$ cat src/rtl/excess3_bcd_decoder_pkg.sv
// Shared constants, FSM state type and index-width helper for the Excess-3 decoder.
package excess3_pkg;

    localparam logic [3:0] E3_OFFSET = 4'd3;
    localparam logic [3:0] E3_MIN    = 4'd3;
    localparam logic [3:0] E3_MAX    = 4'd12;

    typedef enum logic [1:0] {
        IDLE = 2'd0,
        CONV = 2'd1,
        DONE = 2'd2
    } state_t;

    // Digit index width; a one-digit word still needs a 1-bit index.
    function automatic int unsigned idx_width(input int unsigned n);
        return (n <= 1) ? 1 : $clog2(n);
    endfunction

endpackage

$ cat src/rtl/excess3_bcd_decoder_digit.sv
// Combinational single-digit Excess-3 to BCD converter with illegal-code flag.
module excess3_digit
    import excess3_pkg::*;
(
    input  logic [3:0] i_code,
    output logic [3:0] o_bcd,
    output logic       o_illegal
);

    // Legal codes map to code-3; anything outside 3..12 yields 0 and raises the flag.
    always_comb begin
        o_illegal = (i_code < E3_MIN) || (i_code > E3_MAX);
        o_bcd     = o_illegal ? 4'h0 : (i_code - E3_OFFSET);
    end

endmodule

$ cat src/rtl/excess3_bcd_decoder.sv
// Sequential packed Excess-3 to BCD decoder: one digit per clock, valid/ready on both sides.
module excess3_bcd_decoder
    import excess3_pkg::*;
#(
    parameter int unsigned NDIG = 4
) (
    input  logic              i_clk,
    input  logic              i_rst_n,
    input  logic              i_in_valid,
    output logic              o_in_ready,
    input  logic [4*NDIG-1:0] i_in_e,
    output logic              o_out_valid,
    input  logic              i_out_ready,
    output logic [4*NDIG-1:0] o_out_bcd,
    output logic              o_out_err,
    output logic [NDIG-1:0]   o_out_err_mask,
    output logic              o_busy
);

    localparam int unsigned IW = idx_width(NDIG);
    localparam logic [IW-1:0] IDX_LAST = IW'(NDIG - 1);

    state_t            r_state;
    logic [IW-1:0]     r_idx;
    logic [4*NDIG-1:0] r_latch;
    logic [4*NDIG-1:0] r_bcd;
    logic [NDIG-1:0]   r_mask;

    logic [3:0]        w_code;
    logic [3:0]        w_bcd;
    logic              w_illegal;

    // Select the latched digit addressed by the current index.
    always_comb begin
        w_code = 4'h0;
        for (int i = 0; i < NDIG; i++) begin
            if (r_idx == IW'(i)) begin
                w_code = r_latch[4*i +: 4];
            end
        end
    end

    excess3_digit u_digit (
        .i_code    (w_code),
        .o_bcd     (w_bcd),
        .o_illegal (w_illegal)
    );

    // Handshake FSM and per-digit result accumulation.
    always_ff @(posedge i_clk or negedge i_rst_n) begin
        if (!i_rst_n) begin
            r_state <= IDLE;
            r_idx   <= '0;
            r_latch <= '0;
            r_bcd   <= '0;
            r_mask  <= '0;
        end else begin
            unique case (r_state)
                IDLE: begin
                    if (i_in_valid) begin
                        r_latch <= i_in_e;
                        r_bcd   <= '0;
                        r_mask  <= '0;
                        r_idx   <= '0;
                        r_state <= CONV;
                    end
                end
                CONV: begin
                    for (int i = 0; i < NDIG; i++) begin
                        if (r_idx == IW'(i)) begin
                            r_bcd[4*i +: 4] <= w_bcd;
                            r_mask[i]       <= w_illegal;
                        end
                    end
                    if (r_idx == IDX_LAST) begin
                        r_state <= DONE;
                    end else begin
                        r_idx <= r_idx + 1'b1;
                    end
                end
                DONE: begin
                    // Result registers keep their value after the handshake.
                    if (i_out_ready) begin
                        r_state <= IDLE;
                    end
                end
                default: begin
                    r_state <= IDLE;
                end
            endcase
        end
    end

    // Status and result outputs derived directly from registered state.
    always_comb begin
        o_in_ready     = (r_state == IDLE);
        o_out_valid    = (r_state == DONE);
        o_busy         = (r_state != IDLE);
        o_out_bcd      = r_bcd;
        o_out_err_mask = r_mask;
        o_out_err      = |r_mask;
    end

endmodule

$ cat config.mk
export PLATFORM = ihp-sg13g2
export DESIGN_NAME = excess3_bcd_decoder
export DESIGN_NICKNAME = d
export VERILOG_FILES = /design/src/rtl/excess3_bcd_decoder_pkg.sv /design/src/rtl/excess3_bcd_decoder_digit.sv /design/src/rtl/excess3_bcd_decoder.sv
export SDC_FILE = /design/constraint.sdc
export NUM_CORES = 1
export LEC_CHECK = 0
export ABC_AREA = 1
export BUFFER_PORTS_ARGS = -buffer_cell sg13g2_buf_2
export CORE_MARGIN = 18
export CORE_UTILIZATION = 52
export CTS_CLUSTER_DIAMETER = 150
export CTS_CLUSTER_SIZE = 7
export DETAILED_ROUTE_END_ITERATION = 16
export PLACE_DENSITY = 0.87
export SLEW_MARGIN = 5
export SYNTH_ARGS = -nofsm -noshare
export SYNTH_HDL_FRONTEND = slang
export SYNTH_HIERARCHICAL = 1
export SYNTH_SLANG_ARGS = --single-unit
export TNS_END_PERCENT = 100
$ cat constraint.sdc
create_clock -name i_clk -period 1.6 [get_ports i_clk]
set_clock_uncertainty 0.05 [all_clocks]
set_input_delay 0.16 -clock i_clk [delete_from_list [all_inputs] [get_ports i_clk]]
set_output_delay 0.16 -clock i_clk [all_outputs]
set_load 0.02 [all_outputs]
# Word level (Yosys, flattened, before mapping)
# Index checks and enable logic that the tools add are counted.
[word_totals]
word_cells = 64
out_inout_bits = 24
reg_bits = 40
[op_classes]
muxes = 24
eq_ne = 12
n_lt_le_gt_ge = 2
reduce_logical = 13
add_sub_neg = 2
[op_table]
columns = ["op", "n"]
rows = [
  ["$mux 4", 10],
  ["$pmux 16 s2", 1],
  ["$reduce_and 3->1", 6],
  ["$mux 16", 1],
  ["$ne 2x2->1 const B", 6],
  ["$mux 2", 5],
  ["$pmux 4 s2", 1],
  ["$eq 2x2->1 const B", 3],
  ["$pmux 2 s3", 1],
  ["$eq 2x1->1 const B", 2],
  ["$gt 4x4->1 const B", 1],
  ["$logic_not 2->1", 2],
  ["$lt 4x2->1 const B", 1],
  ["$mux 1", 4],
  ["$pmux 2 s2", 1],
  ["$reduce_bool 2->1", 2],
  ["$reduce_or 4->1", 1],
  ["$sub 4x2->4 const B", 1],
  ["$add 2x1->2 const B", 1],
  ["$ne 2x1->1 const B", 1],
  ["$reduce_and 2->1", 1],
  ["$logic_or 1x1->1", 1],
]

# Depth between registers and ports, before layout
# Gate-level depths: netlist of run 1.
[depth]
word_depth = 10
mapped_depth = 12
depth_no_buf = 12

# By module
# Netlist of run 1, hierarchy kept.
[by_module_without_submodules]
columns = ["mod", "instances", "area_per_inst_um2", "cells_per_inst"]
rows = [
  ["excess3_bcd_decoder", 1, 3169.5, 170],
  ["excess3_digit", 1, 150.6, 18],
]

# Worst setup path after synthesis of run 1
# Ideal clock, no wire load.
[synth_timing]
kind = "flip-flop to flip-flop"
startpoint = "register r_idx[0]"
endpoint = "register r_bcd[12] (netlist: o_out_bcd[12])"
arrival_ns = 1.045
required_ns = 1.420
path_stages_with_launch = 13
slack_ns = 0.375
cell_sequence = "dfrbpq_1 inv_1 nor2_1 nand2_1 nand4_1 nand2_1 inv_1 nand2_2 nand2_2 nor2_1 nor2b_1 nand2_1 o21ai_1"
[synth_via]
elab_chain_len = 10
[synth_lines]
columns = ["item", "line", "text"]
rows = [
  ["start, declared", "excess3_bcd_decoder.sv:24", "logic [IW-1:0] r_idx;"],
  ["start signal, assigned", "excess3_bcd_decoder.sv:78", "r_idx <= r_idx + 1'b1;"],
  ["$logic_not 2->1", "excess3_bcd_decoder.sv:37", "if (r_idx == IW'(i)) begin"],
  ["$mux 4 (3 in a row)", "excess3_bcd_decoder.sv:37", ""],
  ["$mux 4 (*)", "excess3_bcd_decoder.sv:37", ""],
  ["named net w_code[2]", "excess3_bcd_decoder.sv:29", "logic [3:0] w_code;"],
  ["$lt 4x2->1 / $gt 4x4->1 (equally long branches)", "excess3_bcd_decoder_digit.sv:12", "o_illegal = (i_code < E3_MIN) || (i_code > E3_MAX);"],
  ["$logic_or 1x1->1 (*)", "excess3_bcd_decoder_digit.sv:12", ""],
  ["named net w_illegal", "excess3_bcd_decoder.sv:31", "logic w_illegal;"],
  ["$mux 4 (*)", "excess3_bcd_decoder_digit.sv:13", "o_bcd = o_illegal ? 4'h0 : (i_code - E3_OFFSET);"],
  ["named net w_bcd[0]", "excess3_bcd_decoder.sv:30", "logic [3:0] w_bcd;"],
  ["$mux 4 (*)", "excess3_bcd_decoder.sv:70", "if (r_idx == IW'(i)) begin"],
  ["$pmux 16 s2 (*)", "excess3_bcd_decoder.sv:58", "unique case (r_state)"],
  ["end signal, assigned by index", "excess3_bcd_decoder.sv:71", "r_bcd[4*i +: 4] <= w_bcd;"],
  ["end, declared", "excess3_bcd_decoder.sv:26", "logic [4*NDIG-1:0] r_bcd;"],
]
# The timed path passes the listed nets; every way through them passes the cells marked *. The select of a mux whose other input is x is not followed.
# A chain may end at the register's enable or synchronous reset.

# Worst setup path after layout of run 1
[layout_timing]
startpoint = "register r_idx[1]"
endpoint = "register r_bcd[1] (netlist: o_out_bcd[1])"
# The elaborated chain is that of the path after synthesis.

==> impl_metrics.csv, run 1 <==
group,metric,value,unit
power,ir_worst_vdd,0.0150,V
global_routing,grt_pass1_vias,1478,
floorplanning,taps,0,
sta,finalSetupViolations,0,
critical_path,path_cells,"nor2_1 > a22oi_1 > nand2_1 > nand2_2 > nand3_1 > nand2_2 > nor2_1 > nor2b_2 > nand2_1 > o21ai_1",
synth,synth_area_per_cell,17.7,µm²
critical_path,path_class,"reg2reg",
critical_path,r2r-start,"r_idx[1]",
cts,htreeDepth,3,
cts,root_buffer,"buf_4",
cts,cts_tree,"done",
global_routing,grt_use_total,6.03,%
power,p_leak,150,nW
cts,post-cts-setup-buffers,0,
floorplanning,pin_count,44,
worst_hold_path,min_to,"r_latch[15]",
detailed_routing,wire_per_inst,21.8,µm
power,powerDensity,1020,nW/µm²
critical_path,crit_fanout,6,
detailed_routing,drt_wl_total,5510,µm
floorplanning,start_util,55.5,%
sta,fin_crit,1.48,ns
cells_and_area,seqCellArea,1960,µm²
sta,drv_fanout,0,
critical_path,cp_slowest_cell,"dfrbpq_1",
power,power,4.02,mW
detailed_routing,antenna_left,0,
cts,clk_latency,0.22,ns
worst_hold_path,hold_class,"in2reg",
critical_path,r2r_cells,10,
sta,worst_slew_pin_slew,0.255,ns
critical_path,endpoint_kind,"flip-flop",
synth,netlist_top_cells_area,"dfrbpq_1 59%, nand2_1 10%, mux2_1 8.7%, o21ai_1 4.6%, inv_1 3.9%",
synth,synthTopCellsByCount,"46 x nand2_1, 40 x dfrbpq_1, 24 x inv_1",
critical_path,cp_top_family,"simple AND/OR/NAND/NOR gates",
synth,synth_most_common_cell,"nand2_1",
critical_path,cpPeakStageDelay,0.22,ns
synth,synth_area_leader_cell,"dfrbpq_1",
cells_and_area,multi_input_area,1190,µm²
synth,ys_warn_count,4,
worst_hold_path,hp-start,"i_in_e[15]",
detailed_routing,avgViaCountPerCell,5.43,
cts,clock_sinks,40,
sta,hold_violations,0,
critical_path,arrival,1.52,ns
synth,synth_area,3320,µm²
critical_path,startpoint_type,"flip-flop",
cts,cts_inserted_buffers,9,
detailed_routing,drtIter0Drc,76,
place,hpwl,4410,µm
cts,clockBufferDepth,2,
worst_hold_path,hold_depth,2,
synth,seq_area_frac_synth,59.0,%
global_routing,grt_first_pass_wirelength,9090,µm
sta,slew_headroom,89.8,%
sta,period_share,92.4,%
global_routing,grt_max_degree,9,
cts,clkSlewWorstSetupHoldPaths,0.04,ns
synth,synth_top_area_share,59.0,%
cts,cts_hold_buffers,0,
run,max-cap-violations,0,
cells_and_area,n_antenna_cell,0,
place,dp_slack,0.0876,ns
critical_path,r2r_end,"o_out_bcd[1]",
place,place_congestion,0.480,
critical_path,r2r_slack,0.12,ns
sta,max_freq,677,MHz
cells_and_area,fill_cells,300,
sta,slew_violations,0,
cells_and_area,drive_gt1_share,26.9,%
cells_and_area,area_growth,18.4,%
global_routing,grt_antenna_before_repair,0,
floorplanning,placementRows,20,
critical_path,crit_buf_inv,0,
critical_path,crit_required,1.64,ns
run_status,outcome,"complete, no violations",
place,place.port_buffers,43,
detailed_routing,drtPass1Iterations,4,
sta,fin_ws,0.122,ns
global_routing,overflow,0,
floorplanning,fp.dieW,116,µm
detailed_routing,drc,0,
floorplanning,die_y,116,µm
cells_and_area,final_nets,275,
synth,synthFlopType,"dfrbpq_1",
synth,syn_nets,208,
sta,tns,0,ns
floorplanning,die_area,13400,µm²
detailed_routing,vias,1373,
floorplanning,core,5990,µm²
synth,ys_types,17,
synth,postSynthCellCount,188,
synth,synth_seq_cells,40,
## report_power, final
group | internal [mW] | switching, mW
registers | 1.92 | 0.151
logic | 0.684 | 0.859
clock network | 0.206 | 0.200
total | 2.81 | 1.21
## metal layers
| layer | vias up | global-route usage (%) | wire length, µm |
|---|---|---|---|
| Metal2 | 585 | 15.5 | 3000 |
| Metal1 | 772 | - | - |
| Metal3 | 14 | 9.42 | 2470 |
| Metal4 | 2 | 0 | 37 |
| Metal5 | - | 0 | 2 |
## flip-flops by register name, indices dropped and copies added (netlist names)
signal,cells
o_out_bcd,16
r_latch,16
o_out_err_mask,4
r_idx,2
r_state,2
## worst register-to-register path: stages, from the launching register on
cell and delay (ns):
dfrbpq_1 0.22, nor2_1 0.21, a22oi_1 0.13, nand2_1 0.10, nand2_2 0.10, nand3_1 0.07
nand2_2 0.07, nor2_1 0.08, nor2b_2 0.18, nand2_1 0.09, o21ai_1 0.05
## per-stage QoR
| step | std cells | utilization (%) | area, µm² | hold WS, ns |
|---|---|---|---|---|
| after floorplan | 188 | - | 3320 | 0.207 |
| after global placement | 244 | 63.2 | 3780 | 0.239 |
| after detailed placement | 244 | 63.2 | 3780 | 0.241 |
| after CTS | 253 | 65.4 | 3910 | 0.0719 |
| after global routing | 253 | 65.7 | 3930 | 0.0532 |
| final | 253 | 65.7 | 3930 | 0.0798 |
## worst max-delay path by stage
stage | from | end | slack [ns] | depth (start not counted)
detailed placement | r_idx[0] | o_out_bcd[1] | 0.09 | 11
global placement | r_idx[0] | o_out_bcd[7] | 0.12 | 11
global route | r_idx[0] | o_out_bcd[1] | -0.02 | 12
CTS | r_idx[0] | o_out_bcd[1] | 0.06 | 11
finish | r_idx[1] | o_out_bcd[1] | 0.12 | 10
floorplan | r_idx[0] | o_out_bcd[12] | 0.38 | 12
## repair_timing
action | in CTS | in global routing
endpoints found under the hold margin | 0 | 0
resized for setup | 0 | 5
endpoints found under the setup margin | 0 | 20
## cell type report
| type | instances | share of cell area [%] |
|---|---|---|
| Sequential cell | 40 | 49.8 |
| Multi-Input combinational cell | 120 | 30.4 |
| Timing Repair Buffer | 59 | 12.9 |
| Inverter | 25 | 3.60 |
| Clock buffer | 9 | 3.32 |
## cell families (layout without fill, tap and decap cells)
logic type             after synthesis  in the layout  share of synthesized area [%]
AO/OA/AOI/OAI                       23             23                           6.61
XOR/XNOR                             1              1                          0.437
buffers and inverters               28             93                           5.57
flip-flops                          40             40                           59.0
multiplexers                        16             16                           8.74
AND/OR/NAND/NOR                     80             80                           19.6
## placed cells by master, fill, tap and decap left out, types with 7 or more instances in the layout
| master | Yosys | final |
|---|---|---|
| buf_1 | 0 | 16 |
| buf_2 | 0 | 43 |
| buf_4 | 3 | 9 |
| dfrbpq_1 | 40 | 40 |
| inv_1 | 24 | 24 |
| mux2_1 | 16 | 16 |
| nand2_1 | 46 | 46 |
| nand2_2 | 7 | 7 |
| nand3_1 | 8 | 8 |
| nor2_1 | 8 | 7 |
| o21ai_1 | 17 | 17 |
Power figures use the tool's default switching activity.
==> run 2: changes to the inputs <==
- CORE_ASPECT_RATIO: default -> 0.5
- CORE_MARGIN: 18 -> 22
- CORE_UTILIZATION: 52 -> 25
- PLACE_DENSITY: 0.87 -> 0.51
==> run 2 against run 1 <==
Compared with the run above:
- worst setup slack improved by 0.022 ns
- non-clock buffer count decreased by 3
- die area increased by 93%
- register-to-register slack improved by 0.02 ns
- combinational power about the same
- total power increased by 6.0%
- sequential share of layout area decreased by 0.75 points
- clock power increased by 63%
- utilization decreased by 35 points
- critical endpoint is now o_out_bcd[3]
==> impl_metrics.csv, run 2 (synthesized netlist as in run 1, its figures left out) <==
group,metric,value,unit
global_routing,grt_use_total,3.52,%
sta,slew_headroom,89.4,%
place,place.port_buffers,43,
critical_path,path_cells,"nand2_1 > inv_1 > nand2_1 > nand4_1 > nand2_1 > inv_1 > nand2_2 > nand2_1 > nor2_1 > nor2b_1 > nand2_1 > o21ai_1",
global_routing,overflow,0,
power,powerDensity,1070,nW/µm²
place,place_congestion,0.485,
critical_path,startpoint_type,"flip-flop",
sta,hold_violations,0,
critical_path,arrival,1.45,ns
detailed_routing,avgViaCountPerCell,5.51,
critical_path,crit_path_frequent_cell,"nand2_1",
floorplanning,die_y,125,µm
cells_and_area,final_nets,272,
cells_and_area,area_growth,20.2,%
critical_path,cp_top_family,"simple AND/OR/NAND/NOR gates",
cells_and_area,drive_gt1_share,27.6,%
critical_path,r2r_end,"o_out_bcd[3]",
critical_path,crit_required,1.59,ns
global_routing,grt_antenna_before_repair,0,
cells_and_area,final_common_cell,"nand2_1",
run_status,outcome,"complete, no violations",
sta,tns,0,ns
sta,hold_slack,0.129,ns
critical_path,r2r-start,"r_idx[1]",
global_routing,grt_pass1_vias,1461,
critical_path,crit_fanout,6,
cells_and_area,n_antenna_cell,0,
floorplanning,core,12900,µm²
cells_and_area,mostFrequentLayoutCells,"46 x nand2_1, 45 x buf_2, 40 x dfrbpq_1",
floorplanning,pin_count,44,
detailed_routing,wire_per_inst,25.6,µm
critical_path,critPathLaunch,"r_idx[1]",
cts,cts_inserted_buffers,9,
cts,clkSlewWorstSetupHoldPaths,0.03,ns
detailed_routing,vias,1378,
detailed_routing,antenna_left,0,
global_routing,grt_max_degree,9,
cts,root_buffer,"buf_8",
global_routing,grt_first_pass_wirelength,10000,µm
sta,worst_slew_pin_slew,0.267,ns
power,p_leak,575,nW
critical_path,path_class,"reg2reg",
cts,clock_sinks,40,
critical_path,crit_end,"o_out_bcd[3]",
floorplanning,taps,0,
cts,clockBufferDepth,2,
critical_path,endpoint_kind,"flip-flop",
cts,clk_latency,0.17,ns
floorplanning,die_area,26000,µm²
cells_and_area,fill_cells,873,
sta,slew_violations,0,
critical_path,cpPeakStageDelay,0.23,ns
critical_path,r2r_slack,0.14,ns
place,hpwl,5140,µm
sta,drv_fanout,0,
detailed_routing,drc,0,
detailed_routing,drtPass1Iterations,4,
worst_hold_path,hold_depth,2,
cts,htreeDepth,3,
sta,rsz0062_at_grt,"false",
detailed_routing,drt_wl_total,6400,µm
cts,post-cts-setup-buffers,0,
detailed_routing,drtIter0Drc,50,
sta,period_share,91.0,%
power,ir_worst_vdd,0.0223,V
critical_path,r2r_cells,12,
floorplanning,fp.dieW,207,µm
critical_path,crit_cells,12,
critical_path,crit_buf_inv,2,
floorplanning,start_util,25.7,%
sta,max_freq,687,MHz
sta,fin_crit,1.46,ns
critical_path,cp_slowest_cell,"nor2b_1",
cts,cts_tree,"done",
worst_hold_path,hold_class,"in2reg",
run,max-cap-violations,0,
sta,finalSetupViolations,0,
power,power,4.26,mW
worst_hold_path,hp-start,"i_in_e[13]",
floorplanning,placementRows,21,
==> run 2: cell count changes in the layout (fill, tap and decap cells not counted), sizes merged <==
cell  change
buf       -3
==> run 2: routing by layer <==
layer	vias up	wire, µm	share of wire (%)	track usage, %
Metal5	-	6	0.094	0
Metal4	2	91	1.4	0.0518
Metal2	587	3560	56	9.04
Metal3	22	2740	43	5.40
Metal1	767	-	-	-
==> run 2: area by class of cell <==
type,instances,area (µm²),area share [%]
Clock buffer,9,212,5.32
Multi-Input combinational cell,120,1190,29.8
Inverter,25,142,3.55
Timing Repair Buffer,56,488,12.2
Sequential cell,40,1960,49.1
==> run 2: metrics by stage <==
stage,instances,cell area (µm²),util [%],setup WS [ns]
global route,250,3990,30.9,0.00669
detailed placement,241,3760,29.1,0.0208
floorplan,188,3320,-,0.375
global placement,241,3760,29.1,0.0443
finish,250,3990,30.9,0.144
CTS,250,3980,30.8,0.00533
==> run 2: worst reg2reg max path: cells and delay by family (launching register included) <==
kind,cells,stage delay (ns)
and+or+nand+nor,9,0.85
DFF,1,0.21
buffers and inverters,2,0.15
AOI/OAI and AO/OA,1,0.04
==> run 2: worst min path at each step <==
stage                     slack, ns            to
after floorplan                0.21  o_out_bcd[0]
after detailed placement       0.24  o_out_bcd[3]
after global placement         0.24  o_out_bcd[9]
final                          0.13   r_latch[13]
after global routing           0.11   r_latch[13]
after CTS                      0.12    r_latch[8]
==> run 2: where the power goes <==
group	internal, mW	total, mW	switching [mW]
Clock	0.412	0.660	0.247
Sequential	1.92	2.08	0.154
Combinational	0.668	1.52	0.856
==> run 2: what timing repair did <==
item	CTS	global route
endpoints found under the setup margin	0	20
hold buffers	0	0
resized for setup	0	4
==> run 3: changes to the inputs <==
- BUFFER_PORTS_ARGS: -buffer_cell sg13g2_buf_2 -> -buffer_cell sg13g2_buf_4
- CORE_UTILIZATION: 25 -> 38
- PLACE_DENSITY: 0.51 -> 0.68
==> run 3 against run 2 <==
Compared with the run above:
- critical path type unchanged
- global-route usage rose by 0.84 points
- final area is 4.1% higher
- worst hold slack got worse by 0.053 ns
- critical endpoint is now o_out_err_mask[0]
- total power shrank 3.5%
- largest cell class unchanged
- combinational power up 7%
==> impl_metrics.csv, run 3 (synthesized netlist as in run 1, its figures left out) <==
group,metric,value,unit
detailed_routing,drt_wl_total,5860,µm
cells_and_area,area_growth,25.1,%
sta,max_freq,692,MHz
floorplanning,start_util,39.1,%
detailed_routing,wl_metal2,3230,µm
place,place.port_buffers,43,
detailed_routing,drc,0,
sta,fin_ws,0.154,ns
detailed_routing,dr_wl_metal3,2550,µm
cts,cts_hold_buffers,0,
cts,root_buffer,"buf_4",
sta,finalSetupViolations,0,
detailed_routing,avgViaCountPerCell,5.34,
critical_path,r2r_cells,11,
sta,hold_violations,0,
critical_path,r2r-start,"r_idx[1]",
critical_path,r2r_end,"o_out_err_mask[0]",
sta,worst_slew_pin_slew,0.240,ns
power,power,4.11,mW
sta,period_share,90.4,%
sta,fin_crit,1.45,ns
floorplanning,core,8480,µm²
place,hpwl,4780,µm
sta,drv_fanout,0,
critical_path,endpoint_kind,"flip-flop",
global_routing,grt_first_pass_wirelength,9370,µm
global_routing,grt_use_total,4.36,%
critical_path,startpoint_type,"flip-flop",
run,max-cap-violations,0,
global_routing,grt_pass1_vias,1477,
detailed_routing,antenna_left,0,
global_routing,grt_max_degree,9,
floorplanning,placementRows,17,
place,dp_slack,0.0757,ns
detailed_routing,wire_per_inst,23.4,µm
cts,clk_latency,0.22,ns
global_routing,grt_antenna_before_repair,0,
power,powerDensity,990,nW/µm²
sta,slew_violations,0,
worst_hold_path,hold_class,"in2reg",
cts,htreeDepth,3,
floorplanning,die_y,110,µm
sta,slew_headroom,90.4,%
detailed_routing,drtIter0Drc,103,
global_routing,overflow,0,
critical_path,arrival,1.49,ns
run_status,outcome,"complete, no violations",
cts,clockBufferDepth,2,
cts,cts_inserted_buffers,9,
cts,clkSlewWorstSetupHoldPaths,0.04,ns
detailed_routing,drtPass1Iterations,4,
place,dpl_cell_area,4000,µm²
power,ir_worst_vdd,0.0261,V
worst_hold_path,hold_depth,2,
place,place_congestion,0.494,
power,p_leak,296,nW
floorplanning,fp.dieW,176,µm
floorplanning,taps,0,
critical_path,path_class,"reg2reg",
cells_and_area,postLayoutCellArea,4150,µm²
detailed_routing,vias,1341,
floorplanning,die_area,19400,µm²
worst_hold_path,min_to,"r_latch[4]",
cts,clock_sinks,40,
detailed_routing,wl_metal4,81,µm
cells_and_area,final_nets,273,
floorplanning,pin_count,44,
critical_path,crit_required,1.64,ns
cells_and_area,final_common_cell,"buf_4",
cts,cts_tree,"done",
sta,hold_slack,0.0759,ns
cells_and_area,n_antenna_cell,0,
cells_and_area,mostFrequentLayoutCells,"52 x buf_4, 46 x nand2_1, 40 x dfrbpq_1",
cells_and_area,final_core_util,49.0,%
worst_hold_path,hp-start,"i_in_e[4]",
critical_path,crit_fanout,6,
critical_path,r2r_slack,0.15,ns
cells_and_area,drive_gt1_share,27.9,%
## run 3: metal layers
layer	vias to the layer above	part of all wire [%]	track usage, %
Metal1	766	-	-
Metal2	563	55	11.1
Metal3	12	44	6.84
Metal4	0	1.4	0.0235
Metal5	-	0	0
## run 3: final cells by class
cell class,count,area (µm²)
Fill cell,494,4330
Sequential cell,40,1960
Multi-Input combinational cell,120,1190
Timing Repair Buffer,57,729
Inverter,25,142
Clock buffer,9,131
## run 3: critical path, cell delays in order (launching register included)
cell and delay [ns]:
dfrbpq_1 0.24, nand2_1 0.08, inv_1 0.08, nand2_1 0.05, nand4_1 0.15, buf_2 0.13, inv_1 0.04, nand3_1 0.09
nand2_2 0.06, nor2b_1 0.20, nand2_1 0.10, o21ai_1 0.04
## run 3: worst max-delay path by stage
stage,from,end,slack (ns),cells after the start
final,r_idx[1],o_out_err_mask[0],0.15,11
after global routing,r_idx[1],o_out_bcd[13],-0.006,11
after CTS,r_idx[0],o_out_bcd[4],0.07,11
after detailed placement,r_idx[0],o_out_bcd[4],0.08,11
after global placement,r_idx[0],o_out_bcd[12],0.14,11
after floorplan,r_idx[0],o_out_bcd[12],0.38,12
## run 3: timing repair
item,4_1_cts,5_1_grt
endpoints found under the setup margin,0,15
resized for setup,0,5
setup buffers,0,1
## run 3: report_power, final
group          total [mW]  internal (mW)  switching (mW)
Combinational        1.62          0.774           0.850
Sequential           2.08           1.92           0.159
Clock               0.413          0.206           0.207
Total                4.11           2.90            1.22
## run 3: metrics by stage
stage	TNS (ns)	cells
global route	-0.00587	251
CTS	0	250
floorplan	0	188
finish	0	251
global placement	0	241
detailed placement	0	241
